==> src/rtl/placar_varredura_display.sv <==
// Scoreboard display driver for two team scores on a shared 4-digit,
// time-multiplexed 7-segment display. Each 7-bit score is converted to two
// BCD digits by sequential shift-and-add-3; both teams convert in parallel
// and their digits are latched into the display registers on one edge.
// The invalid-operation level is stretched into a fixed-length buzzer pulse.
//
// Handshake: atualizar is a one-cycle strobe with no ready. When the block
// is idle it starts a conversion at once. When ocupado=1 it is remembered
// in a one-deep pending flag, and further strobes merge into it. The scores
// are sampled when a conversion starts or restarts, not at the strobe.
module placar_varredura_display #(
  parameter int REFRESH_DIV = 50000,
  parameter int BUZZ_CYCLES = 25000000
) (
  input  logic       clk,
  input  logic       rst_n,
  input  logic [6:0] pontos_time0,
  input  logic [6:0] pontos_time1,
  input  logic       atualizar,
  input  logic       erro,
  output logic [6:0] segmentos,
  output logic [3:0] anodos,
  output logic       ocupado,
  output logic [1:0] estouro,
  output logic       buzzer
);

  localparam int SW = (REFRESH_DIV > 1) ? $clog2(REFRESH_DIV) : 1;
  localparam int BW = $clog2(BUZZ_CYCLES + 1);
  localparam logic [SW-1:0] SCAN_LAST = SW'(REFRESH_DIV - 1);
  localparam logic [BW-1:0] BUZZ_LOAD = BW'(BUZZ_CYCLES);

  typedef enum logic [1:0] {OCIOSO, CONVERTE, GRAVA} estado_t;

  estado_t     estado;
  logic [2:0]  passo;
  logic        pendente;
  logic [6:0]  sh0, sh1;
  logic [7:0]  bcd0, bcd1;
  logic        ovf0, ovf1;

  // Digits currently shown: tens/units of each team.
  logic [3:0]  dez0, uni0, dez1, uni1;

  logic [SW-1:0] scan_cnt;
  logic [1:0]    idx;
  logic [3:0]    dig_sel;
  logic          dig_blank;

  logic          erro_r, erro_p;
  logic [BW-1:0] buzz_cnt;

  // A BCD nibble of 5 or more gets +3 before the shift so it carries correctly.
  function automatic logic [3:0] ajusta(input logic [3:0] n);
    return (n >= 4'd5) ? n + 4'd3 : n;
  endfunction

  // Active-low segment code, bit0=a .. bit6=g; anything above 9 is blank.
  function automatic logic [6:0] codifica(input logic [3:0] d);
    case (d)
      4'd0:    return 7'b1000000;
      4'd1:    return 7'b1111001;
      4'd2:    return 7'b0100100;
      4'd3:    return 7'b0110000;
      4'd4:    return 7'b0011001;
      4'd5:    return 7'b0010010;
      4'd6:    return 7'b0000010;
      4'd7:    return 7'b1111000;
      4'd8:    return 7'b0000000;
      4'd9:    return 7'b0010000;
      default: return 7'b1111111;
    endcase
  endfunction

  // Conversion FSM: capture, 7 shift-and-add-3 steps, then atomic latch.
  always_ff @(posedge clk or negedge rst_n) begin
    if (!rst_n) begin
      estado   <= OCIOSO;
      passo    <= 3'd0;
      pendente <= 1'b0;
      sh0      <= 7'd0;
      sh1      <= 7'd0;
      bcd0     <= 8'd0;
      bcd1     <= 8'd0;
      ovf0     <= 1'b0;
      ovf1     <= 1'b0;
      dez0     <= 4'd0;
      uni0     <= 4'd0;
      dez1     <= 4'd0;
      uni1     <= 4'd0;
      estouro  <= 2'b00;
      ocupado  <= 1'b0;
    end else begin
      case (estado)
        OCIOSO: begin
          if (atualizar) begin
            sh0     <= pontos_time0;
            sh1     <= pontos_time1;
            ovf0    <= (pontos_time0 > 7'd99);
            ovf1    <= (pontos_time1 > 7'd99);
            bcd0    <= 8'd0;
            bcd1    <= 8'd0;
            passo   <= 3'd0;
            estado  <= CONVERTE;
            ocupado <= 1'b1;
          end
        end
        CONVERTE: begin
          if (atualizar) pendente <= 1'b1;
          bcd0 <= {ajusta(bcd0[7:4]), ajusta(bcd0[3:0])} << 1 | {7'd0, sh0[6]};
          bcd1 <= {ajusta(bcd1[7:4]), ajusta(bcd1[3:0])} << 1 | {7'd0, sh1[6]};
          sh0  <= sh0 << 1;
          sh1  <= sh1 << 1;
          if (passo == 3'd6) begin
            estado <= GRAVA;
          end else begin
            passo <= passo + 3'd1;
          end
        end
        GRAVA: begin
          // Scores of 100 and above cannot be shown; saturate at 99.
          dez0    <= ovf0 ? 4'd9 : bcd0[7:4];
          uni0    <= ovf0 ? 4'd9 : bcd0[3:0];
          dez1    <= ovf1 ? 4'd9 : bcd1[7:4];
          uni1    <= ovf1 ? 4'd9 : bcd1[3:0];
          estouro <= {ovf1, ovf0};
          // A strobe landing in this very cycle is treated like a pending one.
          if (pendente || atualizar) begin
            pendente <= 1'b0;
            sh0      <= pontos_time0;
            sh1      <= pontos_time1;
            ovf0     <= (pontos_time0 > 7'd99);
            ovf1     <= (pontos_time1 > 7'd99);
            bcd0     <= 8'd0;
            bcd1     <= 8'd0;
            passo    <= 3'd0;
            estado   <= CONVERTE;
          end else begin
            estado  <= OCIOSO;
            ocupado <= 1'b0;
          end
        end
        default: begin
          estado  <= OCIOSO;
          ocupado <= 1'b0;
        end
      endcase
    end
  end

  // Pick the digit for the current scan position; a zero tens digit is blanked.
  always_comb begin
    dig_sel   = 4'd0;
    dig_blank = 1'b0;
    case (idx)
      2'd0: begin dig_sel = dez0; dig_blank = (dez0 == 4'd0); end
      2'd1: begin dig_sel = uni0; end
      2'd2: begin dig_sel = dez1; dig_blank = (dez1 == 4'd0); end
      default: begin dig_sel = uni1; end
    endcase
  end

  // Scan timer and registered anode/segment drive, updated on the same edge.
  always_ff @(posedge clk or negedge rst_n) begin
    if (!rst_n) begin
      scan_cnt  <= '0;
      idx       <= 2'd0;
      anodos    <= 4'b1111;
      segmentos <= 7'b1111111;
    end else begin
      if (scan_cnt == SCAN_LAST) begin
        scan_cnt <= '0;
        idx      <= idx + 2'd1;
      end else begin
        scan_cnt <= scan_cnt + 1'b1;
      end
      anodos    <= ~(4'b0001 << idx);
      segmentos <= dig_blank ? 7'b1111111 : codifica(dig_sel);
    end
  end

  // Error edge detector and retriggerable buzzer down-counter.
  always_ff @(posedge clk or negedge rst_n) begin
    if (!rst_n) begin
      erro_r   <= 1'b0;
      erro_p   <= 1'b0;
      buzz_cnt <= '0;
    end else begin
      erro_r <= erro;
      erro_p <= erro_r;
      if (erro_r && !erro_p) begin
        buzz_cnt <= BUZZ_LOAD;
      end else if (buzz_cnt != '0) begin
        buzz_cnt <= buzz_cnt - 1'b1;
      end
    end
  end

  assign buzzer = (buzz_cnt != '0);

endmodule

==> config.mk <==
export PLATFORM = ihp-sg13g2
export DESIGN_NAME = placar_varredura_display
export DESIGN_NICKNAME = d
export VERILOG_FILES = /design/src/rtl/placar_varredura_display.sv
export SDC_FILE = /design/constraint.sdc
export NUM_CORES = 1
export LEC_CHECK = 0
export BUFFER_PORTS_ARGS = -buffer_cell sg13g2_buf_2
export CELL_PAD_IN_SITES_DETAIL_PLACEMENT = 1
export CELL_PAD_IN_SITES_GLOBAL_PLACEMENT = 1
export CORE_MARGIN = 18
export CORE_UTILIZATION = 42
export CTS_CLUSTER_SIZE = 8
export DETAILED_ROUTE_END_ITERATION = 7
export PLACE_DENSITY_LB_ADDON = 0.1
export SETUP_SLACK_MARGIN = 0.15
export SLEW_MARGIN = 5
export SYNTH_ARGS = -nofsm -noshare
export SYNTH_HDL_FRONTEND = slang
export SYNTH_SLANG_ARGS = --single-unit
==> constraint.sdc <==
create_clock -name clk -period 1.4 [get_ports clk]
set_input_delay 0.07 -clock clk [delete_from_list [all_inputs] [get_ports clk]]
set_output_delay 0.07 -clock clk [all_outputs]
set_load 0.02 [all_outputs]
==> impl_metrics.env, run 1 <==
export IMPL_slowest_delay_ps=180
export IMPL_syn_cell_area_um2=9900
export IMPL_pwr_share_comb_pct=17.1
export IMPL_top_usage_layer="Metal2"
export IMPL_h_tree_depth=5
export IMPL_grt_overflow_total=0
export IMPL_ioPinCount=33
export IMPL_ctsRootBufferMaster="buf_8"
export IMPL_whs_endpoint="erro_r"
export IMPL_io_buffer_count=32
export IMPL_drv_fanout=1
export IMPL_r2r_end="buzz_cnt[11]"
export IMPL_antenna_found_initial=0
export IMPL_hold_viol=0
export IMPL_nFillCells=1447
export IMPL_tritoncts="done"
export IMPL_coreArea_um2=23200
export IMPL_p_sw_mw=2.99
export IMPL_p_leak_nw=693
export IMPL_drcViolationCount=0
export IMPL_place_ws_ps=-7.03
export IMPL_drive_gt1_share_pct=17.4
export IMPL_wl_metal4_um=70
export IMPL_cts_sinks=113
export IMPL_synth_most_common_cell="dfrbpq_1"
export IMPL_cts_path_max_buffers=3
export IMPL_p_int_mw=9.94
export IMPL_synth_warnings=1
export IMPL_wl_mm=17.9
export IMPL_metal3_usage_pct=10.7
export IMPL_rrSetupSlack_ps=90
export IMPL_endpoint_kind="primary output"
export IMPL_startpoint_type="flip-flop"
export IMPL_worstRegToRegCells=8
export IMPL_tightest_slew_ps=263
export IMPL_path_class="flip-flop to primary output"
export IMPL_power_frac_clock_pct=36.7
export IMPL_multi_input_comb_area_um2=3940
export IMPL_clk_latency_ps=380
export IMPL_path_cells="nor4_2 > buf_2 > and4_1 > and3_2 > inv_4 > buf_8"
export IMPL_final_nets=724
export IMPL_use_metal2_pct=17.5
export IMPL_placedCellCount=616
export IMPL_synth_common_cells="dfrbpq_1, nand2_1, o21ai_1, inv_1, nor2_1"
export IMPL_setup_slack_ps=74.8
export IMPL_grt_pass1_wl_mm=29.0
export IMPL_first_global_vias=4670
export IMPL_syn_avg_cell_area_um2=17.7
export IMPL_ys_ff_latch=113
export IMPL_arrival_ps=1260
export IMPL_finalSetupViolations=0
export IMPL_cpMaxStageDelayCell="dfrbpq_2"
export IMPL_grt_setup_unrepaired="yes"
export IMPL_ys_seq_area_share_pct=55.9
export IMPL_drt_iter0_drc=163
export IMPL_violations="fanout limit"
export IMPL_yosysTopAreaCell="dfrbpq_1"
export IMPL_area_growth_pct=27.2
export IMPL_min_from="erro"
export IMPL_place_gp_congestion=0.501
export IMPL_stdcell_count=719
export IMPL_max_cap_violations=0
export IMPL_post_route_period_util_pct=94.7
export IMPL_required_ps=1330
export IMPL_grtUsageTotal_pct=6.86
export IMPL_fmax_mhz=755
export IMPL_fp_dieW_um=190
export IMPL_use_metal4_pct=0
export IMPL_slew_viol_final=0
export IMPL_syn_inst=558
export IMPL_cp_max_fo=2
export IMPL_pwr_share_seq_pct=46.3
export IMPL_place_area_um2=10400
export IMPL_synth_ff_type="dfrbpq_1"
export IMPL_ys_types=32
export IMPL_whs_path_depth=2
export IMPL_dpl_hpwl_mm=12.4
export IMPL_vias=4322
export IMPL_timing_slew_headroom_pct=89.5
export IMPL_grt_max_degree=17
export IMPL_final_cell_area_um2=12600
export IMPL_fp_row_count=40
export IMPL_wirelength_metal2_mm=10.1
export IMPL_postRouteAntennaNets=0
export IMPL_period_needed_ps=1330
export IMPL_nWellTaps=0
export IMPL_regArea_um2=5550
export IMPL_skew_ps=20.3
export IMPL_switching_share_pct=23.1
export IMPL_start_util_pct=42.8
export IMPL_cts_buffers=49
export IMPL_vias_per_cell=6.01
export IMPL_wl_metal3_mm=7.74
export IMPL_worstReg2RegStart="buzz_cnt[3]"
export IMPL_run_status="finished with violations"
export IMPL_peakVddDrop_v=0.0166
export IMPL_synth_area_top_cells="dfrbpq_1, o21ai_1, mux2_1"
export IMPL_path_clk_slew_ps=20
export IMPL_syn_nets=576
export IMPL_die_area_um2=35900
export IMPL_power_mw=12.9
export IMPL_pwr_density_cell_nw_per_um2=1030
export IMPL_hold_path_class="primary input to flip-flop"
export IMPL_finish_utilization_pct=54.4
export IMPL_num_antenna_cells=0
export IMPL_post_drt_wl_per_cell_um=25.0
export IMPL_synth_top_area_share_pct=55.9
export IMPL_die_h_um=190
export IMPL_firstDrtPassIters=4
power groups by stage:
| stage | registers [mW] | clock network (mW) | logic [mW] |
|---|---|---|---|
| after global placement | 5.97 | 0 | 2.06 |
| after CTS | 5.98 | 4.80 | 2.20 |
| final | 5.98 | 4.74 | 2.21 |
| after floorplan | 5.81 | 0 | 1.63 |
| after detailed placement | 6.00 | 0 | 2.14 |
| after global routing | 6.06 | 4.98 | 2.48 |
per-layer routing:
| layer | share of wire (%) | vias up |
|---|---|---|
| Metal4 | 0.39 | 0 |
| Metal1 | - | 2307 |
| Metal5 | 0 | - |
| Metal3 | 43 | 20 |
| Metal2 | 56 | 1995 |
flip-flops by register name (all words and copies together), names as in the netlist, 2 cells and up:
signal     count
buzz_cnt      25
scan_cnt      16
bcd0           8
bcd1           8
segmentos      7
sh0            7
sh1            7
anodos         4
dez0           4
dez1           4
uni0           4
uni1           4
passo          3
estado         2
estouro        2
idx            2
placed cells by master, fill, tap and decap left out, drive strengths merged, types with 16 or more instances in the layout:
master	synthesis	routed
a21oi	35	35
buf	32	161
dfrbpq	113	113
dlygate4sd3	0	17
inv	43	58
mux2	25	25
nand2	61	61
nor2	42	42
nor3	25	25
nor4	16	16
o21ai	52	52
xnor2	17	17
timing repair:
action / CTS / global route
setup endpoints to repair: 23 / 41
setup buffers: 12 / 10
resized for setup: 22 / 13
hold endpoints to repair: 21 / 0
pin swaps: 14 / 14
cloned: 0 / 0
hold buffers: 17 / 0
worst max path at each step:
stage                 start      endpoint  slack (ps)  cells after the start
3_5_place_dp    buzz_cnt[9]  buzz_cnt[18]          -7                      6
5_1_grt         buzz_cnt[3]        buzzer         -20                      6
3_3_place_gp   buzz_cnt[11]  buzz_cnt[18]          70                      6
6_report        buzz_cnt[3]        buzzer          70                      6
4_1_cts         buzz_cnt[3]        buzzer          80                      6
2_1_floorplan  buzz_cnt[13]   buzz_cnt[2]         180                      8
logic make-up after synthesis:
family | after synthesis | synth area share [%]
AOI/OAI and AO/OA | 100 | 9.53
and+or+nand+nor | 215 | 19.6
DFF | 113 | 55.9
buffers and inverters | 75 | 5.04
xor gates and xnor gates | 26 | 3.81
muxes | 29 | 6.12
worst max-delay path: cells and delay by family, from the launching register on:
family,cells,cell delay (ps)
flip-flops,1,180
AND/OR/NAND/NOR,3,470
buffers and inverters,3,230
per-stage QoR:
stage | setup TNS (ps) | hold WS (ps)
after floorplan | 0 | 102
after global placement | 0 | 163
after detailed placement | -7.03 | 165
after CTS | 0 | 165
after global routing | -22.1 | 160
final | 0 | 187
layout make-up:
class                   count  area share [%]
clock buffers              49            11.9
clock inverters            15           0.648
repair buffers            129            10.2
flip-flops and latches    113            44.0
multi-input cells         370            31.3
inverters                  43            1.90
Power figures use the tool's default switching activity.
==> inputs of run 2 (changes only) <==
CORE_UTILIZATION = 49   (was 42)
==> impl_metrics.env, run 2 (synthesis results as in run 1) <==
export IMPL_drv_fanout=1
export IMPL_run_status="finished with violations"
export IMPL_startpoint_type="flip-flop"
export IMPL_cp_max_fo=4
export IMPL_worstReg2RegStart="buzz_cnt[15]"
export IMPL_hold_viol=0
export IMPL_required_ps=1640
export IMPL_place_gp_congestion=0.471
export IMPL_place_ws_ps=79.9
export IMPL_cts_buffers=49
export IMPL_postRouteAntennaNets=0
export IMPL_die_area_um2=31700
export IMPL_coreArea_um2=19800
export IMPL_grt_pass1_wl_mm=29.6
export IMPL_post_route_period_util_pct=104
export IMPL_grt_max_degree=17
export IMPL_fin_hold_ws_ps=27.3
export IMPL_fp_dieW_um=178
export IMPL_highest_layer="Metal5"
export IMPL_wirelength_metal2_mm=10.8
export IMPL_ioPinCount=33
export IMPL_die_h_um=178
export IMPL_ctsRootBufferMaster="buf_8"
export IMPL_regMostFlops="buzz_cnt"
export IMPL_tritoncts="done"
export IMPL_clk_latency_ps=360
export IMPL_post_drt_wl_per_cell_um=26.0
export IMPL_pwr_density_cell_nw_per_um2=1020
export IMPL_vias_per_cell=6.12
export IMPL_num_antenna_cells=0
export IMPL_timing_slew_headroom_pct=87.9
export IMPL_fmax_mhz=688
export IMPL_tightest_slew_ps=304
export IMPL_slew_viol_final=0
export IMPL_final_nets=728
export IMPL_endpoint_kind="flip-flop"
export IMPL_hold_path_class="primary input to flip-flop"
export IMPL_drt_iter0_drc=196
export IMPL_rrSetupSlack_ps=-50
export IMPL_crit_path_start="buzz_cnt[15]"
export IMPL_wl_metal3_mm=7.61
export IMPL_largest_reg_flops=25
export IMPL_max_cap_violations=0
export IMPL_wl_metal4_um=344
export IMPL_wl_mm=18.8
export IMPL_start_util_pct=50.0
export IMPL_top_regs="buzz_cnt: 25 flops, scan_cnt: 16 flops"
export IMPL_cp_endpoint="buzz_cnt[22]"
export IMPL_period_needed_ps=1450
export IMPL_fp_row_count=37
export IMPL_firstDrtPassIters=4
export IMPL_nWellTaps=0
export IMPL_drcViolationCount=0
export IMPL_antenna_found_initial=0
export IMPL_skew_ps=4.19
export IMPL_path_clk_slew_ps=20
export IMPL_cts_path_max_buffers=3
export IMPL_cts_sinks=113
export IMPL_h_tree_depth=5
export IMPL_grtUsageTotal_pct=8.04
export IMPL_r2r_end="buzz_cnt[22]"
export IMPL_io_buffer_count=32
export IMPL_peakVddDrop_v=0.00833
export IMPL_vias=4428
export IMPL_area_growth_pct=28.1
export IMPL_worstRegToRegCells=10
export IMPL_finalSetupViolations=1
export IMPL_mostFrequentLayoutCells="dfrbpq_1, buf_1, inv_1, nand2_1, o21ai_1"
export IMPL_first_global_vias=4676
export IMPL_finish_utilization_pct=64.0
export IMPL_whs_path_depth=3
export IMPL_arrival_ps=1690
export IMPL_p_leak_nw=470
export IMPL_final_common_cell="dfrbpq_1"
export IMPL_path_class="flip-flop to flip-flop"
export IMPL_setup_slack_ps=-53.7
export IMPL_grt_setup_unrepaired="yes"
export IMPL_grt_overflow_total=0
export IMPL_violations="fanout limit, setup timing"
export IMPL_drive_gt1_share_pct=18.8
export IMPL_dpl_hpwl_mm=12.2
[run 2: cell types whose count changed in the layout (fill, tap and decap cells not counted), sizes merged]
cell         before  now
dlygate4sd3      17   16
buf             161  166
[run 2: worst min-delay path by stage]
stage                     from  endpoint  slack [ps]
5_1_grt        pontos_time0[2]    sh0[2]          20
2_1_floorplan             erro    erro_r         100
4_1_cts        pontos_time0[2]    sh0[2]           3
3_5_place_dp              erro    erro_r         170
3_3_place_gp              erro    erro_r         180
6_report       pontos_time0[2]    sh0[2]          30
[run 2: area by class of cell]
type | instances | area (µm²)
clock buffer | 49 | 1500
sequential | 113 | 5550
multi-input combinational | 370 | 3950
fill | 1191 | 7130
inverter | 43 | 240
clock inverter | 15 | 81.6
timing repair buffer | 133 | 1350
[run 2: where the power goes]
group	internal (mW)	switching (mW)
combinational	1.02	1.26
clock	3.41	1.31
sequential	5.52	0.448
total	9.95	3.02
[run 2: repair_timing]
action                                 4_1_cts  5_1_grt
setup buffers                               11       18
endpoints found under the hold margin       21        0
pin swaps                                    6       23
resized for setup                           15       30
hold buffers                                16        0
setup endpoints to repair                   12       26
[run 2: critical path: stages (launching register included)]
cell	delay [ps]
dfrbpq_2	190
nor4_2	180
buf_1	120
buf_1	70
buf_1	60
buf_2	70
buf_2	70
nand2_2	90
nor4_2	150
mux2_1	230
nand2b_1	90
[run 2: metrics by stage]
step | setup TNS (ps) | instances | power [mW] | instance area (µm²)
after floorplan | 0 | 558 | 7.44 | 9910
after global placement | 0 | 614 | 8.02 | 10400
after detailed placement | 0 | 614 | 8.14 | 10400
after CTS | 0 | 705 | 13.0 | 12400
after global routing | -273 | 723 | 13.6 | 12700
final | -53.7 | 723 | 13.0 | 12700
[run 2: metal layers]
| metal | up-vias | track usage [%] |
|---|---|---|
| Metal4 | 5 | 0.0429 |
| Metal5 | - | 0 |
| Metal3 | 71 | 11.7 |
| Metal1 | 2309 | - |
| Metal2 | 2043 | 21.5 |
==> inputs of run 3 (changes only) <==
ABC_AREA = 1   (was default)
CORE_UTILIZATION = 48   (was 49)
==> impl_metrics.env, run 3 <==
export IMPL_drcViolationCount=0
export IMPL_ctsRootBufferMaster="buf_8"
export IMPL_syn_avg_cell_area_um2=16.2
export IMPL_max_cap_violations=0
export IMPL_setup_tns_final_ps=-11880
export IMPL_clk_latency_ps=360
export IMPL_ioPinCount=33
export IMPL_slew_viol_final=0
export IMPL_grt_max_degree=17
export IMPL_vias_per_cell=6.14
export IMPL_ys_seq_area_share_pct=58.2
export IMPL_synth_ff_type="dfrbpq_1"
export IMPL_cts_sinks=113
export IMPL_wl_mm=23.0
export IMPL_synth_warnings=1
export IMPL_place_ws_ps=-48.0
export IMPL_firstDrtPassIters=4
export IMPL_arrival_ps=2160
export IMPL_finalSetupViolations=28
export IMPL_postRouteAntennaNets=0
export IMPL_timing_slew_headroom_pct=87.6
export IMPL_hold_path_class="primary input to flip-flop"
export IMPL_synth_area_top_cells="dfrbpq_1, nand2_1, o21ai_1"
export IMPL_io_buffer_count=32
export IMPL_coreArea_um2=19600
export IMPL_power_frac_clock_pct=35.5
export IMPL_hold_viol=0
export IMPL_yosysTopAreaCell="dfrbpq_1"
export IMPL_startpoint_type="flip-flop"
export IMPL_cts_buffers=49
export IMPL_syn_cell_area_um2=9520
export IMPL_p_leak_nw=426
export IMPL_die_h_um=177
export IMPL_largest_reg_flops=25
export IMPL_p_sw_mw=3.39
export IMPL_path_class="flip-flop to flip-flop"
export IMPL_vias=4964
export IMPL_start_util_pct=48.6
export IMPL_pwr_share_seq_pct=44.8
export IMPL_grt_setup_unrepaired="yes"
export IMPL_cts_path_max_buffers=3
export IMPL_endpoint_kind="flip-flop"
export IMPL_num_antenna_cells=0
export IMPL_switching_share_pct=25.0
export IMPL_regArea_um2=5550
export IMPL_mostFrequentLayoutCells="inv_1, dfrbpq_1, buf_1, nand2_1, o21ai_1"
export IMPL_p_int_mw=10.1
export IMPL_grt_pass1_wl_mm=32.7
export IMPL_tightest_slew_ps=310
export IMPL_grt_overflow_total=0
export IMPL_drv_fanout=1
export IMPL_final_nets=814
export IMPL_nWellTaps=0
export IMPL_required_ps=1640
export IMPL_drt_iter0_drc=269
export IMPL_fmax_mhz=521
export IMPL_h_tree_depth=5
export IMPL_cp_max_fo=4
export IMPL_setup_slack_ps=-520
export IMPL_fp_dieW_um=177
export IMPL_post_drt_wl_per_cell_um=28.4
export IMPL_finish_utilization_pct=65.9
export IMPL_fin_hold_ws_ps=9.49
export IMPL_synth_top_area_share_pct=58.2
export IMPL_nFillCells=1252
export IMPL_syn_nets=604
export IMPL_die_area_um2=31300
export IMPL_ys_types=28
export IMPL_power_mw=13.5
export IMPL_syn_inst=586
export IMPL_area_growth_pct=35.7
export IMPL_first_global_vias=4945
export IMPL_skew_ps=10.7
export IMPL_synth_most_common_cell="dfrbpq_1"
export IMPL_top_regs="buzz_cnt: 25 flops, scan_cnt: 16 flops"
export IMPL_dpl_hpwl_mm=12.9
export IMPL_regMostFlops="buzz_cnt"
export IMPL_pwr_density_cell_nw_per_um2=1050
export IMPL_drive_gt1_share_pct=24.6
export IMPL_grtUsageTotal_pct=9.15
export IMPL_multi_input_comb_area_um2=3510
export IMPL_run_status="finished with violations"
export IMPL_violations="fanout limit, setup timing"
export IMPL_post_route_period_util_pct=137
export IMPL_fp_row_count=37
export IMPL_pwr_share_comb_pct=19.7
export IMPL_antenna_found_initial=0
export IMPL_place_gp_congestion=0.474
export IMPL_ys_ff_latch=113
export IMPL_tritoncts="done"
export IMPL_period_needed_ps=1920
export IMPL_synth_common_cells="dfrbpq_1, inv_1, nand2_1, nor2_1, o21ai_1"
export IMPL_peakVddDrop_v=0.0152
export IMPL_path_clk_slew_ps=30
run 3: changes by cell type in the layout (fill, tap and decap cells not counted), moves of 10 or more:
cell     previous run  this run
nand2_1            56        66
mux2_1             25         0
inv_1              57       105
nor3_1             22        11
a21oi_1            35        21
nor3_2              3        17
nor2_2              3        17
buf_1              61        96
nand2_2             5        17
a21oi_2             0        10
run 3: layout make-up:
class                      count  area share [%]
clock buffer                  49            11.6
clock inverter                15           0.632
inverter                      98            4.27
multi-input combinational    357            27.2
sequential                   113            43.0
timing repair buffer         177            13.3
run 3: cell families (layout without fill, tap and decap cells):
kind of cell	after synthesis	in the layout	share of synthesized area, %
AO/OA/AOI/OAI	109	109	11.0
XOR/XNOR	24	24	3.66
buffers and inverters	116	339	7.62
flip-flops	113	113	58.2
AND/OR/NAND/NOR	224	224	19.6
run 3: final timing paths:
path	from	to	slack (ps)	depth (start not counted)
worst max-delay path	buzz_cnt[0]	buzz_cnt[15]	-520	14
worst min register to register	erro_r	erro_p	210	0
max in group asynchronous	rst_n	scan_cnt[15]	520	4
worst max register to register	buzz_cnt[0]	buzz_cnt[15]	-520	14
min in group asynchronous	rst_n	bcd1[2]	290	2
worst min-delay path	pontos_time1[4]	sh1[4]	9	5
run 3: stage by stage:
| step | cell area (µm²) | instances |
|---|---|---|
| final | 12900 | 809 |
| after global routing | 12900 | 809 |
| after CTS | 12500 | 784 |
| after detailed placement | 10200 | 667 |
| after global placement | 10200 | 667 |
| after floorplan | 9560 | 586 |
run 3: power groups by stage:
stage	clock (mW)	sequential (mW)	combinational (mW)
after floorplan	0	5.98	1.60
after global placement	0	6.03	2.21
after detailed placement	0	6.06	2.33
after CTS	4.78	6.04	2.44
after global routing	5.00	6.13	2.99
final	4.80	6.06	2.67
run 3: metal layers:
metal	global-route usage [%]	routed length, µm	share of wire [%]
Metal5	0	51	0.22
Metal4	0.0581	965	4.2
Metal2	25.3	13400	58
Metal3	12.7	8640	38
run 3: timing repair:
action                                  4_1_cts  5_1_grt
endpoints found under the hold margin        19        0
pin swaps                                    10       20
hold buffers                                 16        0
resized for setup                            38       57
setup buffers                                37       25
cloned                                        0        0
endpoints found under the setup margin       36       73
run 3: worst max-delay path, stage by stage (launching register included):
cell      delay [ps]
dfrbpq_2         180
nor2_2            80
nand4_1          160
nor3_2           140
nand3_1          160
nor3_2           120
nand3_1          180
nor2_2           140
nand2_2          110
buf_1             90
buf_1             60
buf_2             80
nor2_2           120
buf_2            140
nor3_2            40
